File: src/rtl/id_ex_stage.sv
`default_nettype none
// +----------------------------------------------------------------------------+
// | id_ex_stage : ID/EX pipeline register with load-use hazard detection,      |
// |               bubble insertion on stall/flush and saturating event counters |
// | Revision    : 1.0                                                           |
// +----------------------------------------------------------------------------+
module id_ex_stage #(
   parameter int DATA_WIDTH     = 32,
   parameter int REG_ADDR_WIDTH = 5,
   parameter int CNT_WIDTH      = 16
) (
   input  logic                      clk,
   input  logic                      reset,
   input  logic                      id_valid,
   input  logic                      id_reg_dst,
   input  logic                      id_jump,
   input  logic                      id_branch,
   input  logic                      id_branch_bne,
   input  logic                      id_mem_read,
   input  logic                      id_mem_to_reg,
   input  logic                      id_mem_write,
   input  logic                      id_alu_src,
   input  logic                      id_reg_write,
   input  logic [3:0]                id_alu_op,
   input  logic [DATA_WIDTH-1:0]     id_pc_plus4,
   input  logic [DATA_WIDTH-1:0]     id_rs_data,
   input  logic [DATA_WIDTH-1:0]     id_rt_data,
   input  logic [DATA_WIDTH-1:0]     id_imm,
   input  logic [REG_ADDR_WIDTH-1:0] id_rs,
   input  logic [REG_ADDR_WIDTH-1:0] id_rt,
   input  logic [REG_ADDR_WIDTH-1:0] id_rd,
   input  logic [5:0]                id_funct,
   input  logic                      flush,
   output logic                      ex_valid,
   output logic                      ex_reg_dst,
   output logic                      ex_jump,
   output logic                      ex_branch,
   output logic                      ex_branch_bne,
   output logic                      ex_mem_read,
   output logic                      ex_mem_to_reg,
   output logic                      ex_mem_write,
   output logic                      ex_alu_src,
   output logic                      ex_reg_write,
   output logic [3:0]                ex_alu_op,
   output logic [DATA_WIDTH-1:0]     ex_pc_plus4,
   output logic [DATA_WIDTH-1:0]     ex_rs_data,
   output logic [DATA_WIDTH-1:0]     ex_rt_data,
   output logic [DATA_WIDTH-1:0]     ex_imm,
   output logic [REG_ADDR_WIDTH-1:0] ex_rs,
   output logic [REG_ADDR_WIDTH-1:0] ex_rt,
   output logic [5:0]                ex_funct,
   output logic [REG_ADDR_WIDTH-1:0] ex_write_reg,
   output logic                      stall,
   output logic                      pc_write,
   output logic                      if_id_write,
   output logic [CNT_WIDTH-1:0]      stall_count,
   output logic [CNT_WIDTH-1:0]      flush_count
);

   typedef struct packed {
      logic       reg_dst;
      logic       jump;
      logic       branch;
      logic       branch_bne;
      logic       mem_read;
      logic       mem_to_reg;
      logic       mem_write;
      logic       alu_src;
      logic       reg_write;
      logic [3:0] alu_op;
   } ctrl_t;

   ctrl_t                     ctrl_d, ctrl_q;
   logic                      valid_d, valid_q;
   logic [REG_ADDR_WIDTH-1:0] write_reg_d, write_reg_q;
   logic [DATA_WIDTH-1:0]     pc_plus4_d, pc_plus4_q;
   logic [DATA_WIDTH-1:0]     rs_data_d, rs_data_q;
   logic [DATA_WIDTH-1:0]     rt_data_d, rt_data_q;
   logic [DATA_WIDTH-1:0]     imm_d, imm_q;
   logic [REG_ADDR_WIDTH-1:0] rs_d, rs_q;
   logic [REG_ADDR_WIDTH-1:0] rt_d, rt_q;
   logic [5:0]                funct_d, funct_q;
   logic [CNT_WIDTH-1:0]      stall_cnt_d, stall_cnt_q;
   logic [CNT_WIDTH-1:0]      flush_cnt_d, flush_cnt_q;

   logic uses_rt;
   logic load_in_ex;
   logic hazard;

   // rt is only a source for R-type, branches and stores; for lw/I-type ALU it is the destination.
   assign uses_rt    = id_valid & (id_reg_dst | id_branch | id_branch_bne | id_mem_write);
   assign load_in_ex = valid_q & ctrl_q.mem_read & (write_reg_q != '0);
   assign hazard     = load_in_ex
                     & ((id_valid & (write_reg_q == id_rs)) | (uses_rt & (write_reg_q == id_rt)))
                     & ~flush;

   assign stall       = hazard;
   assign pc_write    = ~hazard;
   assign if_id_write = ~hazard;

   always_comb begin
      valid_d     = id_valid;
      ctrl_d      = '{reg_dst: id_reg_dst, jump: id_jump, branch: id_branch,
                      branch_bne: id_branch_bne, mem_read: id_mem_read,
                      mem_to_reg: id_mem_to_reg, mem_write: id_mem_write,
                      alu_src: id_alu_src, reg_write: id_reg_write, alu_op: id_alu_op};
      write_reg_d = id_reg_dst ? id_rd : id_rt;
      pc_plus4_d  = id_pc_plus4;
      rs_data_d   = id_rs_data;
      rt_data_d   = id_rt_data;
      imm_d       = id_imm;
      rs_d        = id_rs;
      rt_d        = id_rt;
      funct_d     = id_funct;
      stall_cnt_d = stall_cnt_q;
      flush_cnt_d = flush_cnt_q;
      // A bubble clears every control that could cause a side effect; data fields ride along.
      if (flush || hazard) begin
         valid_d     = 1'b0;
         ctrl_d      = '0;
         write_reg_d = '0;
      end
      if (flush) begin
         flush_cnt_d = (&flush_cnt_q) ? flush_cnt_q : flush_cnt_q + 1'b1;
      end else if (hazard) begin
         stall_cnt_d = (&stall_cnt_q) ? stall_cnt_q : stall_cnt_q + 1'b1;
      end
   end

   always_ff @(posedge clk) begin
      if (reset) begin
         valid_q     <= 1'b0;
         ctrl_q      <= '0;
         write_reg_q <= '0;
         pc_plus4_q  <= '0;
         rs_data_q   <= '0;
         rt_data_q   <= '0;
         imm_q       <= '0;
         rs_q        <= '0;
         rt_q        <= '0;
         funct_q     <= '0;
         stall_cnt_q <= '0;
         flush_cnt_q <= '0;
      end else begin
         valid_q     <= valid_d;
         ctrl_q      <= ctrl_d;
         write_reg_q <= write_reg_d;
         pc_plus4_q  <= pc_plus4_d;
         rs_data_q   <= rs_data_d;
         rt_data_q   <= rt_data_d;
         imm_q       <= imm_d;
         rs_q        <= rs_d;
         rt_q        <= rt_d;
         funct_q     <= funct_d;
         stall_cnt_q <= stall_cnt_d;
         flush_cnt_q <= flush_cnt_d;
      end
   end

   assign ex_valid      = valid_q;
   assign ex_reg_dst    = ctrl_q.reg_dst;
   assign ex_jump       = ctrl_q.jump;
   assign ex_branch     = ctrl_q.branch;
   assign ex_branch_bne = ctrl_q.branch_bne;
   assign ex_mem_read   = ctrl_q.mem_read;
   assign ex_mem_to_reg = ctrl_q.mem_to_reg;
   assign ex_mem_write  = ctrl_q.mem_write;
   assign ex_alu_src    = ctrl_q.alu_src;
   assign ex_reg_write  = ctrl_q.reg_write;
   assign ex_alu_op     = ctrl_q.alu_op;
   assign ex_write_reg  = write_reg_q;
   assign ex_pc_plus4   = pc_plus4_q;
   assign ex_rs_data    = rs_data_q;
   assign ex_rt_data    = rt_data_q;
   assign ex_imm        = imm_q;
   assign ex_rs         = rs_q;
   assign ex_rt         = rt_q;
   assign ex_funct      = funct_q;
   assign stall_count   = stall_cnt_q;
   assign flush_count   = flush_cnt_q;

endmodule
`default_nettype wire

File: config.mk
export PLATFORM = ihp-sg13g2
export DESIGN_NAME = id_ex_stage
export DESIGN_NICKNAME = d
export VERILOG_FILES = /design/src/rtl/id_ex_stage.sv
export SDC_FILE = /design/constraint.sdc
export NUM_CORES = 1
export LEC_CHECK = 0
export ABC_AREA = 1
export BUFFER_PORTS_ARGS = -buffer_cell sg13g2_buf_2
export CORE_MARGIN = 17
export CORE_UTILIZATION = 51
export DETAILED_ROUTE_END_ITERATION = 10
export PLACE_DENSITY = 0.87
export SYNTH_ARGS = -nofsm -noshare
export SYNTH_HDL_FRONTEND = slang
export SYNTH_SLANG_ARGS = --single-unit
File: constraint.sdc
create_clock -name clk -period 2.5 [get_ports clk]
set_input_delay 0.125 -clock clk [delete_from_list [all_inputs] [get_ports clk]]
set_output_delay 0.125 -clock clk [all_outputs]
set_load 0.02 [all_outputs]
-- Yosys cells after proc, flatten, opt, wreduce, memory -nomap -nowiden
Cells that the tools add are included.
- register bits after elaboration: 195
- bits of input ports: 166
- word-level logic and storage cells: 48
- output and inout port bits: 198
- bitwise logic cells: 15
- equal/unequal tests: 2
- $add $sub $neg: 2
- reductions and logical operators: 7
- multiplexer cells: 1
- operator list (cell ; number):
    adder 16 x 1 -> 16 bit (second input constant) ; 2
    AND reduction 16 bit ; 2
    equality test 5 bit ; 2
    AND 1 bit ; 7
    2-to-1 mux 5 bit ; 1
    nonzero test 5 bit ; 1
    NOT 1 bit ; 4
    bitwise OR 1 bit ; 4
    AND reduction 3 bit ; 1
    AND reduction 2 bit ; 1
    OR reduction 2 bit ; 1
    logical OR 1 bit ; 1

-- Longest topological paths before layout
Gate-level depths: netlist (run 1).
- depth in word-level cells: 10
- gate-level depth with buffers: 12

-- Worst setup path before layout (run 1)
No wires, ideal clock.
- path type: reg-to-reg
- start point: reg flush_cnt_q[0] (netlist: flush_count[0])
- end point: reg flush_cnt_q[9] (netlist: flush_count[9])
- setup time: 118 ps
- stages on the path, launching flop included: 13
- setup slack: 982 ps
- data arrival time: 1399 ps
- buffers on the path: 2
- path through: dfrbpq_1 nand2_2 nor3_2 nand4_1 nor3_2 nand3_1 nor3_2 nand3_1 buf_4 buf_16 nand3_1 nand2_2 nor2_2
- cells in the longest elaborated chain, start to end: 3
- elaborated cells on any way between the ends: 4
- those cells by class: add/sub: 1; bitwise: 1; reduce/logical: 2
- ends and longest elaborated chain (element ; RTL line ; text):
    from (decl) ; 84 ; logic [CNT_WIDTH-1:0] flush_cnt_d, flush_cnt_q;
    from (signal assigned) ; 156 ; flush_cnt_q <= flush_cnt_d;
    parallel branches: the longest is 3 deep, another holds adder 16 x 1 -> 16 bit ; - ;
Parallel ways; which one is timed is not known.
A chain may end at the register's enable or synchronous reset.

-- Final worst setup path (run 1)
- start point: reg flush_cnt_q[0] (netlist: flush_count[0])
- end point: reg flush_cnt_q[5] (netlist: flush_count[5])
The elaborated chain is that of the path after synthesis.

==> results of run 1 <==
## layout make-up
class | count | area share [%]
Clock inverter | 3 | 0.07339
Inverter | 45 | 1.101
Sequential cell | 195 | 42.93
Tie cell | 195 | 6.360
Clock buffer | 49 | 6.760
Timing Repair Buffer | 568 | 28.21
Multi-Input combinational cell | 353 | 14.56
## what timing repair did
item	4_1_cts	5_1_grt
hold buffers	165	0
setup buffers	0	0
endpoints found under the hold margin	163	0
## path summary, 6_finish.rpt
| path | from | endpoint | slack [ns] | cells after the start |
|---|---|---|---|---|
| max | flush_count[0] | flush_count[5] | 0.54 | 12 |
| min | flush | flush_count[6] | 0.10 | 5 |
| max reg2reg | flush_count[0] | flush_count[5] | 0.54 | 12 |
| min reg2reg | flush_count[6] | flush_count[6] | 0.31 | 2 |
## Yosys cell counts (4+ instances only)
library cell  count  share of area, %
nor3_2            8              0.98
nor2b_1         152                10
inv_1            45               1.8
a21oi_2           4              0.43
buf_1            24               1.3
nand2_1          45               2.4
buf_4             4              0.43
xnor2_1          12               1.3
nor3_1            7              0.47
nand3_1          27               1.8
a21oi_1          30               2.0
dfrbpq_1        195                71
nand4_1           7              0.57
nand2_2           7              0.57
nor2_1           41               2.2
## through the flow
stage / cell area, um2 / total power (uW)
3_3_place_gp: 18040 / 4842
4_1_cts: 22250 / 7876
6_report: 22250 / 8009
5_1_grt: 22250 / 8167
3_5_place_dp: 18040 / 4855
2_1_floorplan: 14780 / 4628
## critical path: cells and delay by family (launching register included)
kind            cells  cell delay [ns]
simple gates        9             1.16
buf+inv             2             0.34
flops               1             0.23
compound gates      1             0.09
## power groups by stage
| stage | clock (uW) | combinational (uW) | sequential, uW |
|---|---|---|---|
| 6_report | 2940 | 676 | 4390 |
| 5_1_grt | 3070 | 708 | 4390 |
| 4_1_cts | 2870 | 621 | 4380 |
| 3_5_place_dp | 0 | 443 | 4410 |
| 3_3_place_gp | 0 | 434 | 4410 |
| 2_1_floorplan | 0 | 143 | 4490 |
## per-layer routing
| metal | vias up | share of wire [%] | track usage (%) |
|---|---|---|---|
| Metal1 | 3483 | - | - |
| Metal2 | 3728 | 53 | 42.97 |
| Metal3 | 429 | 40 | 22.79 |
| Metal4 | 4 | 7.1 | 1.710 |
| Metal5 | - | 0.017 | 0 |
## cells by family after synthesis
| logic type | count (synthesis) | synth area share [%] |
|---|---|---|
| AOI/OAI and AO/OA | 39 | 2.849 |
| xor gates and xnor gates | 15 | 1.628 |
| buffers and inverters | 76 | 4.261 |
| DFF | 195 | 71.45 |
| other | 1 | 0.05428 |
| and+or+nand+nor | 299 | 19.76 |
## cells in the final DEF, fill, tap and decap left out, drive strengths merged
cell | Yosys | layout
buf | 31 | 452
dfrbpq | 195 | 195
tiehi | 1 | 195
dlygate4sd3 | 0 | 165
nor2b | 152 | 152
nand2 | 52 | 52
inv | 45 | 48
nor2 | 42 | 42
a21oi | 34 | 34
nand3 | 27 | 27
nor3 | 15 | 15
xnor2 | 12 | 12
nand4 | 7 | 7
a22oi | 3 | 3
and2 | 3 | 3
xor2 | 3 | 3
o21ai | 2 | 2
nand2b | 1 | 1
==> impl_results.md, run 1 <==
- Syn-to-layout area delta: 66.43%
- Cell Area, Synth: 13370 um2
- Worst slack at placement: 0.6208 ns
- Post-cts gate resize count: 0
- Outcome: complete, but fails checks
- Critical path peak fanout: 8
- Avg Inst Size Synth: 21.39 um2
- Number of global-route vias before repair: 7625
- WHS: 0.1042 ns
- Die footprint: 38380 um2
- Num CTS Buffers: 49
- Post-synthesis register bit count: 195
- Antenna Cells: 0
- Total congestion overflow: 0
- First-pass GRT wire length: 67380 um
- Worst-Skew Late Latency: 0.38 ns
- Cells after synthesis: 625
- Crit path launch type: register
- Clock Skews: 0.01528 ns
- Fraction of layout cells with a size suffix above 1: 30.68%
- Area occupied by multi-input gates: 3241 um2
- Detailed-route DRC error count: 0
- Metal3 WL post-DR: 19150 um
- Wire per inst: 33.89 um
- Max_slew headroom: 87.35%
- Core Box Area: 25600 um2
- Cell repeated most along the worst path: nor3_2
- Failing checks: max-fanout violations
- Tap cell count: 0
- Placer Congestion: 0.5862
- Clock slew at reported path FFs: 0.03 ns
- Netlist cell types: 24
- DP HPWL: 26160 um
- Fmax: 510.5 MHz
- Critical path arrival: 2.20 ns
- Storage element area: 9553 um2
- Clock period minus worst slack: 1.959 ns
- Antenna Nets Post-Route: 0
- Final Max Slew Viols: 0
- Iter 0 DRT Violations: 635
- Worst slew pin tran: 0.3171 ns
- YS warnings: 1
- Delay of the slowest critical-path stage: 0.23 ns
- Post-layout net count: 1573
- Crit-path slowest cell: dfrbpq_1
- Initial antenna violation count: 0
- Setup violations, final: 0
- CP cell instances: nand2_2 > nor3_2 > nand4_1 > nor3_2 > nand3_1 > nor3_2 > nand3_1 > buf_1 > buf_1 > nand2_1 > nand2_1 > a21oi_1
- Sinks on Clock Net: 195
- Placed insts: 1191
- Final Hold Fails: 0
- Switching power total: 1412 uW
- Register share of total power: 54.8%
- Fin crit share: 78.36%
- Maximum root-to-sink buffer count: 3
- Peak VDD IR: 0.005420 V
- Pin count of the biggest net entering global routing: 17
- Number of cell rows: 42
- WS Path Type: reg2reg
- Synth Flop Type: dfrbpq_1
- Length of routed wiring on Metal2: 25160 um
- Die H: 195.9 um
- Chip Width: 195.9 um
- H-tree level count: 5
- Port bufs: 363
- Drt total wl: 47710 um
- Root buf cell: buf_8
- Sw Ratio: 17.63%
- DR vias: 7644
- Pleak: 0.4569 uW
- Seq/Total Area, Yosys: 71.45%
- Clock power share: 36.7%
- Fin cells: 1408
- Pwr dens: 359.9 nW/um2
- Pins over their fanout limit: 1
- I/O pin total: 364
- Internal Pwr Total: 6597 uW
- Comb power frac: 8.4%
- First-pass iteration count of the detailed router: 5
- CTS tree: built
- Fin Setup TNS: 0 ns
- Crit end category: register
- Worst min path class: in2reg
- CP required: 2.74 ns
- Starting Density: 52.22%
- Final core occ: 86.90%
- RSZ-0062 raised after global routing: no
- Vias per cell: 5.429
- GRT Util Overall: 16.22%
- Worst setup margin: 0.5410 ns
- Max Cap Violations: 0
- Fill count: 685
- WL Metal4: 3389 um
(Power assumes the default switching activity.)
==> inputs of run 2 (changes only) <==
Settings changed: CORE_UTILIZATION 51 to 48, PLACE_DENSITY 0.87 to 0.82.
Clock period 2.5 ns to 2.01 ns, I/O delays scaled along.
==> impl_results.md, run 2 (synthesis results as in run 1) <==
- Outcome: complete, but fails checks (unchanged)
- Failing checks: max-fanout violations (unchanged)
- Fill count: 859 (was 685)
- Worst-Skew Late Latency: 0.36 ns (was 0.38 ns)
- Tap cell count: 0 (unchanged)
- Buf/Inv on CP: 1 (was 2)
- Clock slew at reported path FFs: 0.03 ns (about the same)
- Pins over their fanout limit: 1 (unchanged)
- Fin crit share: 89.92% (was 78.36%)
- Post-layout net count: 1573 (unchanged)
- Setup violations, final: 0 (unchanged)
- Starting Density: 49.39% (was 52.22%)
- Fraction of layout cells with a size suffix above 1: 30.82% (was 30.68%)
- Number of cell rows: 43 (was 42)
- I/O pin total: 364 (unchanged)
- Antenna Nets Post-Route: 0 (unchanged)
- Pleak: 0.5397 uW (was 0.4569 uW)
- Die H: 200.9 um (was 195.9 um)
- Pwr dens: 446.5 nW/um2 (was 359.9 nW/um2)
- Most frequent cells in the layout: buf_2 (365), dfrbpq_1 (195), tiehi (195) (was buf_2 (363), dfrbpq_1 (195), tiehi (195))
- Crit path from: flush_count[0] (unchanged)
- Antenna Cells: 0 (unchanged)
- Max_slew headroom: 87.65% (was 87.35%)
- R2r worst-path depth: 12 (unchanged)
- Cell repeated most along the worst path: nor3_2 (unchanged)
- Wire per inst: 33.09 um (was 33.89 um)
- Core Box Area: 27070 um2 (was 25600 um2)
- Max Cap Violations: 0 (unchanged)
- Syn-to-layout area delta: 66.39% (was 66.43%)
- Num CTS Buffers: 49 (unchanged)
- Pin count of the biggest net entering global routing: 17 (unchanged)
- Crit Reg-Reg Endpoint: flush_count[3] (was flush_count[5])
- Clock period minus worst slack: 1.807 ns (was 1.959 ns)
- Final Hold Fails: 0 (unchanged)
- Storage element area: 9553 um2 (unchanged)
- Delay of the slowest critical-path stage: 0.23 ns (about the same)
- Critical path's top delay family: simple AND/OR/NAND/NOR gates (unchanged)
- Final Max Slew Viols: 0 (unchanged)
- Crit end category: register (unchanged)
- Initial antenna violation count: 0 (unchanged)
- Crit path launch type: register (unchanged)
- Crit-path slowest cell: dfrbpq_1 (unchanged)
- Area occupied by multi-input gates: 3241 um2 (unchanged)
- Flop-to-flop setup slack: 0.20 ns (was 0.54 ns)
- Design Power: 9933 uW (was 8009 uW)
- Sinks on Clock Net: 195 (unchanged)
- WS Path Type: reg2reg (unchanged)
- Critical Path Sink: flush_count[3] (was flush_count[5])
- Die footprint: 40360 um2 (was 38380 um2)
- CP required: 2.26 ns (was 2.74 ns)
- Clock Skews: 0.006636 ns (was 0.01528 ns)
- Number of global-route vias before repair: 7526 (was 7625)
- CP cell instances: nand2_2 > nor3_2 > nand4_1 > nor3_2 > nand3_1 > nor3_2 > nand3_1 > buf_1 > nand2_2 > nand2_1 > nand2_1 > nor2_1 (was nand2_2 > nor3_2 > nand4_1 > nor3_2 > nand3_1 > nor3_2 > nand3_1 > buf_1 > buf_1 > nand2_1 > nand2_1 > a21oi_1)
- Critical path arrival: 2.06 ns (was 2.20 ns)
- Total congestion overflow: 0 (unchanged)
- Critical path peak fanout: 7 (was 8)
- First-pass iteration count of the detailed router: 4 (was 5)
- Maximum root-to-sink buffer count: 3 (unchanged)
- Drt total wl: 46590 um (was 47710 um)
- Most common cell after layout, fill and taps aside: buf_2 (unchanged)
- Critical path depth: 12 (unchanged)
- GRT Util Overall: 14.86% (was 16.22%)
- Placer Congestion: 0.5445 (was 0.5862)
- Detailed-route DRC error count: 0 (unchanged)
- Chip Width: 200.9 um (was 195.9 um)
- RSZ-0062 raised after global routing: no (unchanged)
- Port bufs: 363 (unchanged)
- DP HPWL: 26520 um (was 26160 um)
- H-tree level count: 5 (unchanged)
- Fmax: 553.3 MHz (was 510.5 MHz)
- Worst R2R Start: flush_count[0] (unchanged)
- DR vias: 7374 (was 7644)
- Root buf cell: buf_8 (unchanged)
- CTS tree: built (unchanged)
- Vias per cell: 5.237 (was 5.429)
- Iter 0 DRT Violations: 547 (was 635)
- Worst slew pin tran: 0.3096 ns (was 0.3171 ns)
- First-pass GRT wire length: 64750 um (was 67380 um)
- Peak VDD IR: 0.004193 V (was 0.005420 V)
- Fin Setup TNS: 0 ns (unchanged)
- Worst min path class: in2reg (unchanged)
[run 2: cell count changes in the layout (fill, tap and decap cells not counted), sizes merged]
cell	delta
buf	+1
dlygate4sd3	-1
[run 2: worst min-delay path, cell delays in order]
cell	delay (ns)
buf_2	0.07
inv_1	0.06
nor3_1	0.05
nand2_1	0.05
a21oi_1	0.06
[run 2: layout make-up]
| type | count | share of cell area, % |
|---|---|---|
| flip-flops and latches | 195 | 42.94 |
| repair buffers | 568 | 28.20 |
| multi-input cells | 353 | 14.57 |
| clock buffers | 49 | 6.761 |
| tie cells | 195 | 6.362 |
| inverters | 45 | 1.101 |
| clock inverters | 3 | 0.07340 |
[run 2: worst min path at each step]
stage,from,end,slack [ns],cells after the start
global route,flush,flush_count[6],0.08,5
finish,flush,flush_count[6],0.06,5
floorplan,id_alu_op[0],ex_alu_op[0],0.19,1
global placement,id_rs_data[29],ex_rs_data[29],0.25,2
detailed placement,id_imm[8],ex_imm[8],0.25,2
CTS,flush,flush_count[6],0.04,5
[run 2: power by group]
part	switching, uW	internal, uW
clock network	1270	2370
logic	410	423
registers	49.9	5410
[run 2: routing by layer]
layer	vias to the layer above	share of wire (%)	wire length (um)	GRT usage, %
Metal5	-	0.43	202	0.08781
Metal4	14	5.7	2668	1.438
Metal3	343	40	18770	20.52
Metal1	3477	-	-	-
Metal2	3540	54	24950	39.68
[run 2: metrics by stage]
stage	hold slack (ns)	std cells	util [%]	worst slack [ns]	cell area (um2)
after global placement	0.2531	1191	66.63	0.3143	18040
after global routing	0.07674	1408	82.17	0.02256	22250
after floorplan	0.1906	819	-	0.4924	14780
after detailed placement	0.2545	1191	66.63	0.1950	18040
after CTS	0.04012	1407	82.14	0.1765	22240
final	0.06060	1408	82.17	0.2027	22250
[run 2: timing repair]
item / CTS / global route
resized for setup: 0 / 1
setup endpoints to repair: 0 / 6
hold buffers: 164 / 0
setup buffers: 0 / 1
hold endpoints to repair: 167 / 0
==> inputs of run 3 (changes only) <==
Settings changed: CORE_MARGIN 17 to 25, GPL_TIMING_DRIVEN set to 0.
==> impl_results.md, run 3 (synthesis results as in run 1) <==
- Wire per inst: 34.67 um (was 33.09 um)
- Final Max Slew Viols: 0 (unchanged)
- Die footprint: 47040 um2 (was 40360 um2)
- First-pass GRT wire length: 69340 um (was 64750 um)
- Vias per cell: 5.271 (was 5.237)
- Fraction of layout cells with a size suffix above 1: 30.86% (was 30.82%)
- Fin Setup TNS: 0 ns (unchanged)
- Die H: 216.9 um (was 200.9 um)
- Initial antenna violation count: 0 (unchanged)
- Sinks on Clock Net: 195 (unchanged)
- RSZ-0062 raised after global routing: no (unchanged)
- Area occupied by multi-input gates: 3246 um2 (was 3241 um2)
- Most frequent cells in the layout: buf_2 (362), dfrbpq_1 (195), tiehi (195) (was buf_2 (365), dfrbpq_1 (195), tiehi (195))
- Drt total wl: 49440 um (was 46590 um)
- GRT Util Overall: 13.62% (was 14.86%)
- Worst-Skew Late Latency: 0.37 ns (was 0.36 ns)
- Antenna Cells: 0 (unchanged)
- Design Area, Final: 22480 um2 (was 22250 um2)
- Pleak: 0.5277 uW (was 0.5397 uW)
- Starting Density: 49.53% (was 49.39%)
- Post-layout net count: 1591 (was 1573)
- Antenna Nets Post-Route: 0 (unchanged)
- DR vias: 7517 (was 7374)
- Peak VDD IR: 0.008059 V (was 0.004193 V)
- Critical path peak fanout: 8 (was 7)
- Max Cap Violations: 0 (unchanged)
- Outcome: complete, but fails checks (unchanged)
- Most common cell after layout, fill and taps aside: buf_2 (unchanged)
- Dpl cell area: 18240 um2 (was 18040 um2)
- Clock period minus worst slack: 1.873 ns (was 1.807 ns)
- Buf/Inv on CP: 3 (was 1)
- Design Power: 9943 uW (was 9933 uW)
- Chip Width: 216.9 um (was 200.9 um)
- Clock slew at reported path FFs: 0.03 ns (about the same)
- CP cell instances: nand2_2 > nor3_2 > nand4_1 > nor3_2 > nand3_1 > nor3_2 > nand3_1 > buf_4 > buf_16 > buf_2 > nand3_1 > a21oi_2 (was nand2_2 > nor3_2 > nand4_1 > nor3_2 > nand3_1 > nor3_2 > nand3_1 > buf_1 > nand2_2 > nand2_1 > nand2_1 > nor2_1)
- Num CTS Buffers: 49 (unchanged)
- Critical path's top delay family: simple AND/OR/NAND/NOR gates (unchanged)
- Port bufs: 361 (was 363)
- Length of routed wiring on Metal2: 26380 um (was 24950 um)
- WS Path Type: reg2reg (unchanged)
- CTS tree: built (unchanged)
- Metal3 WL post-DR: 20490 um (was 18770 um)
- Failing checks: max-fanout violations (unchanged)
- Syn-to-layout area delta: 68.12% (was 66.39%)
- Maximum root-to-sink buffer count: 3 (unchanged)
- Placer Congestion: 0.6140 (was 0.5445)
- Worst min path class: in2reg (unchanged)
- Core Box Area: 26990 um2 (was 27070 um2)
- Fmax: 533.9 MHz (was 553.3 MHz)
- Storage element area: 9553 um2 (unchanged)
- Crit path launch type: register (unchanged)
- Pwr dens: 442.3 nW/um2 (was 446.5 nW/um2)
- Worst slew pin tran: 0.2640 ns (was 0.3096 ns)
- Final Hold Fails: 0 (unchanged)
- Iter 0 DRT Violations: 639 (was 547)
- Total congestion overflow: 0 (unchanged)
- First-pass iteration count of the detailed router: 5 (was 4)
- Fin crit share: 93.19% (was 89.92%)
- DP HPWL: 30400 um (was 26520 um)
- Pins over their fanout limit: 1 (unchanged)
- Setup violations, final: 0 (unchanged)
- Critical path arrival: 2.11 ns (was 2.06 ns)
- Delay of the slowest critical-path stage: 0.24 ns (was 0.23 ns)
- Crit-path slowest cell: dfrbpq_1 (unchanged)
- CP required: 2.24 ns (was 2.26 ns)
- Crit end category: register (unchanged)
- Number of cell rows: 43 (unchanged)
- Root buf cell: buf_8 (unchanged)
- WL Metal4: 2537 um (was 2668 um)
- Pin count of the biggest net entering global routing: 17 (unchanged)
- Tap cell count: 0 (unchanged)
- Max_slew headroom: 89.47% (was 87.65%)
- Fill count: 819 (was 859)
- H-tree level count: 5 (unchanged)
- I/O pin total: 364 (unchanged)
- Detailed-route DRC error count: 0 (unchanged)
- Clock Skews: 0.004946 ns (was 0.006636 ns)
- Number of global-route vias before repair: 7560 (was 7526)
## run 3: cell count changes in the layout (fill, tap and decap cells not counted)
cell	before	now
a21oi_1	30	29
a21oi_2	4	5
buf_1	39	53
buf_16	16	17
buf_2	365	362
buf_4	0	4
buf_8	33	35
inv_1	48	47
inv_2	0	1
## run 3: timing repair
action                     CTS  global route
hold buffers               164             0
setup endpoints to repair    8            15
pin swaps                    0             4
setup buffers                0             4
resized for setup            1             2
hold endpoints to repair   165             0
## run 3: final timing paths
kind                  startpoint               to  slack [ns]  cells after the start
setup / recovery  flush_count[0]  flush_count[12]        0.14                     12
hold / removal             reset   ex_rs_data[30]        0.04                      3
setup reg to reg  flush_count[0]  flush_count[12]        0.14                     12
hold reg to reg   stall_count[6]   stall_count[6]        0.31                      2
## run 3: power by group
part	total [uW]	switching [uW]	internal, uW
Sequential	5460	47.2	5410
Clock	3630	1270	2370
Combinational	850	420	430
## run 3: area by class of cell
| type | count | area share [%] |
|---|---|---|
| buffer | 31 | 1.445 |
| clock buffer | 49 | 6.691 |
| clock inverter | 3 | 0.07265 |
| inverter | 45 | 1.098 |
| multi-input combinational | 353 | 14.44 |
| sequential | 195 | 42.50 |
| tie | 195 | 6.296 |
| timing repair buffer | 555 | 27.46 |
## run 3: metrics by stage
stage          util (%)  setup slack, ns  hold WS, ns  cells
5_1_grt           83.27          0.02129      0.05776   1426
3_5_place_dp      67.58         -0.04216       0.2546   1206
6_report          83.27           0.1368      0.04045   1426
2_1_floorplan         -           0.4924       0.1906    819
4_1_cts           83.14         0.001343      0.01843   1422
3_3_place_gp      66.88           0.1574       0.2532   1180
## run 3: worst register-to-register path: stages (launching register included)
cell and delay [ns]:
dfrbpq_1 0.24, nand2_2 0.10, nor3_2 0.14, nand4_1 0.22, nor3_2 0.16, nand3_1 0.19, nor3_2 0.14, nand3_1 0.10
buf_4 0.12, buf_16 0.08, buf_2 0.12, nand3_1 0.07, a21oi_2 0.07
## run 3: metal layers
layer,vias to the layer above,GRT usage [%],part of all wire [%]
Metal1,3519,-,-
Metal2,3684,35.33,53
Metal3,310,19.81,41
Metal4,4,1.178,5.1
Metal5,-,0,0.069
